### config.mk
export PLATFORM = ihp-sg13g2
export DESIGN_NAME = gf_lsb_serial_mult
export DESIGN_NICKNAME = d
export VERILOG_FILES = /design/src/rtl/gf_lsb_serial_mult.sv
export SDC_FILE = /design/constraint.sdc
export NUM_CORES = 1
export LEC_CHECK = 0
export BUFFER_PORTS_ARGS = -buffer_cell sg13g2_buf_2
export CORE_MARGIN = 20
export CORE_UTILIZATION = 30
export CTS_BUF_LIST = sg13g2_buf_8
export DETAILED_ROUTE_END_ITERATION = 12
export GPL_TIMING_DRIVEN = 0
export HOLD_SLACK_MARGIN = 0.02
export PLACE_DENSITY = 0.51
export SYNTH_ARGS = -nofsm -noshare
export SYNTH_HDL_FRONTEND = slang
export SYNTH_SLANG_ARGS = --single-unit
### constraint.sdc
create_clock -name clk -period 1.4 [get_ports clk]
set_input_delay 0 -clock clk [delete_from_list [all_inputs] [get_ports clk]]
set_output_delay 0 -clock clk [all_outputs]
set_load 0.1 [all_outputs]
### src/rtl/gf_lsb_serial_mult.sv
// rtl/gf_lsb_serial_mult.sv - bit-serial GF(2^M) multiplier, b scanned LSB-first, valid/ready on both sides
module gf_lsb_serial_mult #(
    parameter int M = 8
) (
    input  logic       clk,
    input  logic       rst,
    input  logic       in_valid,
    output logic       in_ready,
    input  logic [M:1] a,
    input  logic [M:1] b,
    input  logic [M:1] g,
    output logic       out_valid,
    input  logic       out_ready,
    output logic [M:1] c
);

    localparam int CW = $clog2(M);

    typedef enum logic [1:0] {
        IDLE = 2'd0,
        RUN  = 2'd1,
        DONE = 2'd2
    } state_t;

    state_t        state;
    state_t        state_nxt;
    logic [CW-1:0] cnt;
    logic [M:1]    a_r;
    logic [M:1]    b_r;
    logic [M:1]    g_r;
    logic [M:1]    c_r;
    logic [M-1:0]  b_vec;
    logic          b_bit;
    logic          last_step;
    logic [M:1]    a_next;

    assign b_vec     = b_r;
    assign b_bit     = b_vec[cnt];
    assign last_step = (cnt == CW'(M - 1));
    // a_r is multiplied by x and reduced every step, so it never grows past degree M-1
    assign a_next    = {a_r[M-1:1], 1'b0} ^ (a_r[M] ? g_r : '0);

    always_ff @(posedge clk or posedge rst) begin
        if (rst) begin
            state <= IDLE;
        end else begin
            state <= state_nxt;
        end
    end

    always_comb begin
        state_nxt = state;
        case (state)
            IDLE:    if (in_valid)  state_nxt = RUN;
            RUN:     if (last_step) state_nxt = DONE;
            DONE:    if (out_ready) state_nxt = IDLE;
            default: state_nxt = IDLE;
        endcase
    end

    always_comb begin
        in_ready  = (state == IDLE) && !rst;
        out_valid = (state == DONE);
    end

    always_ff @(posedge clk or posedge rst) begin
        if (rst) begin
            cnt <= '0;
            a_r <= '0;
            b_r <= '0;
            g_r <= '0;
            c_r <= '0;
        end else begin
            case (state)
                IDLE: begin
                    if (in_valid) begin
                        a_r <= a;
                        b_r <= b;
                        g_r <= g;
                        c_r <= '0;
                        cnt <= '0;
                    end
                end
                RUN: begin
                    if (b_bit) begin
                        c_r <= c_r ^ a_r;
                    end
                    a_r <= a_next;
                    cnt <= last_step ? '0 : cnt + 1'b1;
                end
                default: ;
            endcase
        end
    end

    assign c = c_r;

endmodule

==> results of run 1 <==
power by group through the flow:
stage                     logic (mW)  registers [mW]  clock network [mW]
after global placement          2.02            2.45                   0
after detailed placement        2.10            2.45                   0
after CTS                       2.12            2.45               0.778
after floorplan                 1.41            2.71                   0
after global routing            2.28            2.49               0.818
final                           2.11            2.43               0.757
timing repair:
action                                  in CTS  in global routing
gates resized for setup                      0                  4
endpoints found under the hold margin       11                  0
hold buffers                                11                  0
endpoints found under the setup margin       0                 17
registers in the layout (all words and copies together) (netlist names):
| name | flops |
|---|---|
| g_r | 8 |
| state | 2 |
| c | 8 |
| cnt | 3 |
| b_r | 8 |
| a_r | 8 |
metrics by stage:
| step | std cells | total power [mW] | area (µm²) | setup slack [ps] | hold WS (ps) |
|---|---|---|---|---|---|
| floorplan | 182 | 4.12 | 3570 | 14.8 | 128 |
| global placement | 219 | 4.47 | 3910 | 186 | 191 |
| detailed placement | 236 | 4.55 | 4030 | 10.1 | 193 |
| CTS | 259 | 5.34 | 4440 | 2.64 | 22.2 |
| global route | 259 | 5.59 | 4450 | 19.6 | 20.3 |
| finish | 259 | 5.30 | 4450 | 106 | 28.4 |
metal layers:
layer   vias to the layer above  global-route usage (%)  part of all wire (%)  wire, µm
Metal1                      821                       -                     -         -
Metal4                        0                       0                   1.1        78
Metal3                       20                    7.97                    49      3480
Metal2                      686                    10.7                    50      3550
Metal5                        -                       0                     0         0
cell type report:
type	count	area, µm²
plain buffers	12	160
clock buffers	9	212
clock inverters	3	16.3
fillers	721	7030
inverters	4	23.6
multi-input cells	129	1570
flip-flops and latches	37	1810
repair buffers	65	650
logic make-up (layout without fill, tap and decap cells):
group	Yosys count	count (layout)	share of synthesized area [%]
AO/OA/AOI/OAI	35	35	9.40
XOR/XNOR	7	7	2.85
buffers and inverters	16	93	5.14
flip-flops	37	37	50.8
multiplexers	39	39	20.4
AND/OR/NAND/NOR	48	48	11.4
placed cells by master, fill, tap and decap left out, drive strengths merged:
cell type,n
nand3b,1
mux4,1
inv,7
nor2,5
mux2,38
nor3,1
xnor2,7
nand2,17
dfrbpq,37
a21oi,1
dlygate4sd3,11
and2,9
buf,75
or2,1
nor2b,4
nand2b,8
o21ai,24
nand4,2
a22oi,10
synthesized netlist by cell type (all sizes together):
library cell   n
a21oi          1
a22oi         10
nand2b         8
o21ai         24
or2            1
dfrbpq        37
buf           12
nor2b          4
nand4          2
nand2         17
mux4           1
nor2           5
xnor2          7
nor3           1
mux2          38
inv            4
nand3b         1
and2           9
worst paths after layout:
kind | startpoint | slack (ps) | depth (start not counted) | endpoint
setup reg to reg | state[0] | 110 | 9 | c[1]
min in group asynchronous | rst | 230 | 3 | c[8]
max in group asynchronous | rst | 580 | 5 | a_r[3]
hold / removal | g[3] | 30 | 2 | g_r[3]
hold reg to reg | g_r[7] | 320 | 1 | g_r[7]
setup / recovery | state[0] | 110 | 9 | c[1]
==> impl_metrics.tcl, run 1 <==
set metrics [dict create \
    final_net_count 286 \
    share_seq_of_total_power_pct 45.9 \
    drv.max_cap_violation_count 0 \
    synth_top_area_share_pct 50.8 \
    ys.warnings.count 1 \
    layout-drive-gt1-share_pct 23.2 \
    grt_overflow_total 0 \
    routed-via-count 1527 \
    slowest_delay_ps 190 \
    cpLargestDelayFamily "buffers and inverters" \
    worstSetupStartpointType "flop" \
    route.detailed.drc 0 \
    outcome "finished clean" \
    final_core_density_pct 38.7 \
    switchingPower_mw 1.56 \
    grt_pass1_wl_mm 10.9 \
    synth-seq-cells 37 \
    fin_tns_setup_ps 0 \
    yosys.cell_types.count 23 \
    drt-initial-drc-count 45 \
    grtUsageTotal_pct 4.58 \
    crit_type "reg -> reg" \
    die_area_um2 22200 \
    end_kind "flop" \
    postSynthCellCount 182 \
    vdd_drop_max_mv 7.15 \
    portBuffers 37 \
    part_of_the_power_in_the_clock_network_pct 14.3 \
    vias_in_the_first_global_route 1644 \
    timing.fmax_mhz 773 \
    avgRoutedWirePerCell_um 27.4 \
    final-max-slew-violation-count 0 \
    finalHoldViolations 0 \
    finalSetupViolations 0 \
    via_per_inst 5.90 \
    required_ps 1450 \
    ctsLongestPathBuffers 2 \
    number_of_cts_inserted_buffers 9 \
    post_route_minimum_period_ps 1290 \
    power.density_cell_area_nw_per_um2 1190 \
    maximum_number_of_pins_on_one_net_before_global_route_repair 9 \
    worst_slew_margin_rel_pct 84.8 \
    tightestPinTransition_ps 382 \
    synth_top_cells_by_area "sg13g2_dfrbpq_1, sg13g2_mux2_1, sg13g2_o21ai_1" \
    path_clk_slew_ps 30 \
    cts_setup_buffers 0 \
    worst_clock_skew_ps 2.26 \
    floorplan.io_pins 38 \
    floorplan.rows 28 \
    postRouteWirelength_mm 7.11 \
    crit_fanout 8 \
    die_w_um 149 \
    n_antenna_cell 0 \
    final_antenna_net_count 0 \
    root_buffer "sg13g2_buf_8" \
    internal-power_mw 3.74 \
    clk_latency_ps 170 \
    tap-cell-count 0 \
    initial_core_util_pct 31.1 \
    worst_path_max_delay_cell "sg13g2_buf_1" \
    cts.sinks 37 \
    die-height_um 149 \
    core_um2 11500 \
    postSynthAreaPerCell_um2 19.6 \
    dp_hpwl_mm 5.43 \
    areaGrowthSynthToFinish_pct 24.7 \
    cts_tree "done" \
    worstPathArrival_ps 1340 \
    setup_repair_after_global_routing_missed_its_margin "false" \
    combPwrFrac_pct 39.8 \
    seq_area_frac_synth_pct 50.8 \
    worstPathBufferInverterCount 6 \
    worstHoldPathType "in -> reg" \
    p_sw_share_pct 29.4 \
    synthesized_nets 210 \
    routabilityCongestion 0.500 \
    total_leakage_power_nw 469 \
    worstPathCellList "buf_4 -> inv_2 -> buf_1 -> nand3b_1 -> buf_2 -> buf_4 -> buf_2 -> and2_1 -> mux2_1" \
    drv_fanout 0 \
    synth_area_um2 3570 \
    portion_of_the_clock_cycle_consumed_by_the_worst_path_in_the_final_layout_pct 92.4 \
    cts-htree-levels 3 \
    antenna_found_initial 0 \
    synth_area_leader_cell "sg13g2_dfrbpq_1" \
    drt_pre_antenna_iters 4 \
]
No activity file was read; power rests on OpenSTA's default activity.
==> run 2, diff against run 1 <==
--- a/config.mk
+++ b/config.mk
@@ -7,12 +7,12 @@
 export LEC_CHECK = 0
 export BUFFER_PORTS_ARGS = -buffer_cell sg13g2_buf_2
 export CORE_MARGIN = 20
-export CORE_UTILIZATION = 30
+export CORE_UTILIZATION = 32
 export CTS_BUF_LIST = sg13g2_buf_8
 export DETAILED_ROUTE_END_ITERATION = 12
 export GPL_TIMING_DRIVEN = 0
 export HOLD_SLACK_MARGIN = 0.02
-export PLACE_DENSITY = 0.51
+export PLACE_DENSITY = 0.54
 export SYNTH_ARGS = -nofsm -noshare
 export SYNTH_HDL_FRONTEND = slang
 export SYNTH_SLANG_ARGS = --single-unit
==> run 2 against run 1 <==
Against the previous run:
- hold slack got worse by 5.2 ps
- combinational power about the same
- critical path depth unchanged
- clock power increased by 2%
- power increased by 0.69%
- non-clock buffer count increased by 4
- maximum frequency increased by 0.17%
- utilization increased by 3.3 points
- first-iteration DRC count increased by 2.2%
==> impl_metrics.tcl, run 2 (synthesized netlist as in run 1, its figures left out) <==
set metrics [dict create \
    route.detailed.drc 0 \
    maximum_number_of_pins_on_one_net_before_global_route_repair 9 \
    crit_fanout 8 \
    slowest_delay_ps 190 \
    portBuffers 37 \
    antenna_found_initial 0 \
    timing.fmax_mhz 774 \
    crit_type "reg -> reg" \
    cts-htree-levels 3 \
    required_ps 1450 \
    vdd_drop_max_mv 8.39 \
    end_kind "flop" \
    portion_of_the_clock_cycle_consumed_by_the_worst_path_in_the_final_layout_pct 92.2 \
    path_clk_slew_ps 30 \
    share_seq_of_total_power_pct 45.7 \
    floorplan.rows 27 \
    routabilityCongestion 0.490 \
    post_route_minimum_period_ps 1290 \
    finished_layout_cell_area_um2 4510 \
    tightestPinTransition_ps 357 \
    layout_commonest_cell "sg13g2_buf_2" \
    routed-via-count 1534 \
    postRouteWirelength_mm 7.08 \
    grt_pass1_wl_mm 10.8 \
    n_antenna_cell 0 \
    layout-drive-gt1-share_pct 22.8 \
    die_w_um 146 \
    root_buffer "sg13g2_buf_8" \
    cts_tree "done" \
    vias_in_the_first_global_route 1609 \
    total_leakage_power_nw 418 \
    finalSetupViolations 0 \
    areaGrowthSynthToFinish_pct 26.6 \
    number_of_cts_inserted_buffers 9 \
    r2r_slack_ps 110 \
    grt_overflow_total 0 \
    initial_core_util_pct 33.2 \
    worst_path_max_delay_cell "sg13g2_buf_1" \
    fin_tns_setup_ps 0 \
    switchingPower_mw 1.59 \
    cts.sinks 37 \
    drt-initial-drc-count 46 \
    p_sw_share_pct 29.8 \
    wl_metal2_mm 3.56 \
    power.density_cell_area_nw_per_um2 1180 \
    grtUsageTotal_pct 4.68 \
    final_net_count 290 \
    die-height_um 146 \
    final_antenna_net_count 0 \
    worst_clock_skew_ps 3.36 \
    total_power_mw 5.33 \
    core_um2 10700 \
    part_of_the_power_in_the_clock_network_pct 14.5 \
    clk_latency_ps 170 \
    drv_fanout 0 \
    worstPathBufferInverterCount 6 \
    drt_pre_antenna_iters 4 \
    dpl-instance-area_um2 4030 \
    worstHoldPathType "in -> reg" \
    via_per_inst 5.83 \
    cpLargestDelayFamily "buffers and inverters" \
    metal4_wirelength_um 59 \
    tap-cell-count 0 \
    avgRoutedWirePerCell_um 26.9 \
    outcome "finished clean" \
    worstPathCellList "buf_4 -> inv_2 -> buf_1 -> nand3b_1 -> buf_2 -> buf_4 -> buf_2 -> and2_1 -> mux2_1" \
    drv.max_cap_violation_count 0 \
    floorplan.io_pins 38 \
    final-max-slew-violation-count 0 \
    mostFrequentLayoutCells "sg13g2_buf_2, sg13g2_mux2_1, sg13g2_dfrbpq_1, sg13g2_o21ai_1, sg13g2_buf_1" \
    setup_repair_after_global_routing_missed_its_margin "false" \
    fill_cells 662 \
    worstPathArrival_ps 1350 \
    worstSetupStartpointType "flop" \
    worst_slew_margin_rel_pct 85.8 \
    internal-power_mw 3.75 \
    die_area_um2 21200 \
    ctsLongestPathBuffers 2 \
    dp_hpwl_mm 5.40 \
    finalHoldViolations 0 \
    combPwrFrac_pct 39.9 \
    detailroute.wirelength.metal3_mm 3.46 \
]
run 2: worst min-delay path, cell delays in order:
cell and delay [ps]:
sg13g2_buf_2 60, sg13g2_nand2b_1 60, sg13g2_nand2_1 40
run 2: what timing repair did:
| action | CTS | global route |
|---|---|---|
| endpoints found under the hold margin | 14 | 1 |
| hold buffers | 14 | 1 |
| setup buffers | 0 | 0 |
| setup endpoints to repair | 0 | 17 |
| resized for setup | 0 | 4 |
run 2: power by group through the flow:
stage                     Sequential [mW]  Clock [mW]  Combinational, mW
after detailed placement             2.46           0               2.10
after global placement               2.45           0               2.02
after global routing                 2.49       0.825               2.28
final                                2.44       0.771               2.13
after CTS                            2.45       0.789               2.12
after floorplan                      2.71           0               1.41
run 2: cell type report:
| class | instances | area, µm² | area share (%) |
|---|---|---|---|
| Sequential cell | 37 | 1810 | 40.2 |
| Timing Repair Buffer | 69 | 715 | 15.8 |
| Buffer | 12 | 160 | 3.54 |
| Inverter | 4 | 23.6 | 0.523 |
| Clock buffer | 9 | 212 | 4.70 |
| Multi-Input combinational cell | 129 | 1570 | 34.9 |
| Clock inverter | 3 | 16.3 | 0.362 |
run 2: worst paths after layout:
check                            to  depth (start not counted)       from
hold / removal             state[1]                          3  out_ready
setup reg to reg               c[1]                          9   state[0]
min in group asynchronous  state[1]                          3        rst
hold reg to reg              g_r[6]                          1     g_r[6]
setup / recovery               c[1]                          9   state[0]
max in group asynchronous    g_r[7]                          5        rst
run 2: metal layers:
| layer | up-vias | track usage, % | part of all wire [%] |
|---|---|---|---|
| Metal1 | 829 | - | - |
| Metal2 | 694 | 10.8 | 50 |
| Metal3 | 11 | 8.24 | 49 |
| Metal4 | 0 | 0 | 0.83 |
| Metal5 | - | 0 | 0 |
run 2: through the flow:
stage,setup slack (ps),util (%),instances,hold WS [ps]
after floorplan,14.8,-,182,128
after global placement,193,36.4,219,191
after detailed placement,31.8,37.6,236,193
after CTS,12.2,41.8,262,20.9
after global routing,17.9,42.1,263,21.1
final,109,42.1,263,23.1
==> run 3, diff against run 2 <==
--- a/config.mk
+++ b/config.mk
@@ -12,7 +12,7 @@
 export DETAILED_ROUTE_END_ITERATION = 12
 export GPL_TIMING_DRIVEN = 0
 export HOLD_SLACK_MARGIN = 0.02
-export PLACE_DENSITY = 0.54
+export PLACE_DENSITY = 0.62
 export SYNTH_ARGS = -nofsm -noshare
 export SYNTH_HDL_FRONTEND = slang
 export SYNTH_SLANG_ARGS = --single-unit
==> run 3 against run 2 <==
Against the previous run:
- sequential share of layout area unchanged
- critical endpoint is now in_ready
- power decreased by 0.41%
- count of clock-buffer cells in the layout unchanged
- clock power about the same
- hold slack improved by 5.8 ps
- setup slack improved by 17 ps
- sequential power about the same
- design area unchanged
- non-clock buffer count unchanged
- first-iteration DRC count increased by 65%
- maximum frequency increased by 1.3%
==> impl_metrics.tcl, run 3 (synthesized netlist as in run 1, its figures left out) <==
set metrics [dict create \
    setup_repair_after_global_routing_missed_its_margin "false" \
    total_power_mw 5.31 \
    drt-initial-drc-count 76 \
    crit_fanout 8 \
    layout_commonest_cell "sg13g2_buf_2" \
    ctsLongestPathBuffers 2 \
    dp_hpwl_mm 5.29 \
    floorplan.io_pins 38 \
    routabilityCongestion 0.493 \
    numPlacedInstances 236 \
    combPwrFrac_pct 39.8 \
    n_antenna_cell 0 \
    multiInputGateArea_um2 1570 \
    power.density_cell_area_nw_per_um2 1180 \
    fill_cells 656 \
    metal4_wirelength_um 133 \
    worst_clock_skew_ps 3.17 \
    antenna_found_initial 0 \
    worstSetupStartpointType "flop" \
    number_of_cts_inserted_buffers 9 \
    worstPathBufferInverterCount 5 \
    floorplan.rows 27 \
    switchingPower_mw 1.57 \
    vias_in_the_first_global_route 1585 \
    final_antenna_net_count 0 \
    areaGrowthSynthToFinish_pct 26.6 \
    mostFrequentLayoutCells "sg13g2_buf_2, sg13g2_mux2_1, sg13g2_dfrbpq_1, sg13g2_o21ai_1, sg13g2_buf_1" \
    finalSetupViolations 0 \
    worstPathCellList "buf_2 -> buf_1 -> buf_1 -> buf_1 -> nor3_1 -> buf_2" \
    whs_ps 28.9 \
    die_area_um2 21200 \
    routed-via-count 1506 \
    grtUsageTotal_pct 4.53 \
    cts.sinks 37 \
    layout-drive-gt1-share_pct 22.8 \
    cts_setup_buffers 0 \
    drv_fanout 0 \
    maximum_number_of_pins_on_one_net_before_global_route_repair 9 \
    cpLargestDelayFamily "buffers and inverters" \
    via_per_inst 5.73 \
    crit_type "reg -> out" \
    portBuffers 37 \
    grt_pass1_wl_mm 10.4 \
    total_leakage_power_nw 419 \
    avgRoutedWirePerCell_um 25.5 \
    vdd_drop_max_mv 11.5 \
    regArea_um2 1810 \
    finalHoldViolations 0 \
    part_of_the_power_in_the_clock_network_pct 14.5 \
    drv.max_cap_violation_count 0 \
    wl_metal2_mm 3.40 \
    tap-cell-count 0 \
    route.detailed.drc 0 \
    root_buffer "sg13g2_buf_8" \
    critical_path.most_common_cell "sg13g2_buf_1" \
    final_net_count 290 \
    detailroute.wirelength.metal3_mm 3.16 \
    cts_tree "done" \
    die-height_um 146 \
    post_route_minimum_period_ps 1270 \
    tightestPinTransition_ps 354 \
    finish.cell_count_without_fillers 263 \
    postRouteWirelength_mm 6.69 \
    worstPathArrival_ps 1270 \
    end_kind "primary output" \
    internal-power_mw 3.75 \
    cts-htree-levels 3 \
    clk_latency_ps 170 \
    die_w_um 146 \
    p_sw_share_pct 29.5 \
    core_um2 10700 \
    required_ps 1400 \
    fin_tns_setup_ps 0 \
    initial_core_util_pct 33.2 \
    portion_of_the_clock_cycle_consumed_by_the_worst_path_in_the_final_layout_pct 91.0 \
    worstHoldPathType "in -> reg" \
    share_seq_of_total_power_pct 45.7 \
    worst_path_max_delay_cell "sg13g2_buf_2" \
    timing.fmax_mhz 785 \
    final_core_density_pct 42.1 \
    worst_slew_margin_rel_pct 85.9 \
    drt_pre_antenna_iters 4 \
    path_clk_slew_ps 30 \
    outcome "finished clean" \
    slowest_delay_ps 240 \
    final-max-slew-violation-count 0 \
    grt_overflow_total 0 \
]
==> run 3: cell counts in the layout (fill, tap and decap cells not counted) <==
Identical to the previous run, type by type.
==> run 3: final cells by class <==
cell class                 count  area share, %
sequential                    37           40.2
multi-input combinational    129           34.9
timing repair buffer          69           15.8
clock buffer                   9           4.70
buffer                        12           3.54
inverter                       4          0.523
clock inverter                 3          0.362
==> run 3: worst paths after layout <==
kind                            startpoint  depth (start not counted)       end  slack (ps)
worst max-delay path              state[1]                          6  in_ready         130
worst min-delay path                  b[7]                          2    b_r[7]          30
worst max register to register    state[0]                          9      c[8]         130
worst min register to register      g_r[5]                          1    g_r[5]         310
max in group asynchronous              rst                          4    g_r[3]         880
min in group asynchronous              rst                          3    a_r[6]         230
==> run 3: power by group through the flow <==
| stage | Sequential, mW | Combinational, mW | Clock [mW] |
|---|---|---|---|
| after global routing | 2.47 | 2.28 | 0.823 |
| after detailed placement | 2.45 | 2.09 | 0 |
| after global placement | 2.44 | 2.01 | 0 |
| after floorplan | 2.71 | 1.41 | 0 |
| final | 2.43 | 2.11 | 0.771 |
| after CTS | 2.44 | 2.12 | 0.781 |
==> run 3: layer usage <==
layer / global-route usage, % / up-vias / share of wire, %
Metal2: 10.9 / 658 / 51
Metal5: 0 / - / 0
Metal4: 0.108 / 0 / 2.0
Metal3: 7.55 / 21 / 47
Metal1: - / 827 / -
==> run 3: repair_timing <==
action	CTS	global route
hold endpoints to repair	15	0
hold buffers	15	0
setup endpoints to repair	0	17
gates resized for setup	0	4
==> run 3: metrics by stage <==
stage	setup WS [ps]	cell area [µm²]
6_report	126	4510
5_1_grt	37.8	4510
4_1_cts	35.4	4500
3_5_place_dp	57.9	4030
3_3_place_gp	240	3910
2_1_floorplan	14.8	3570
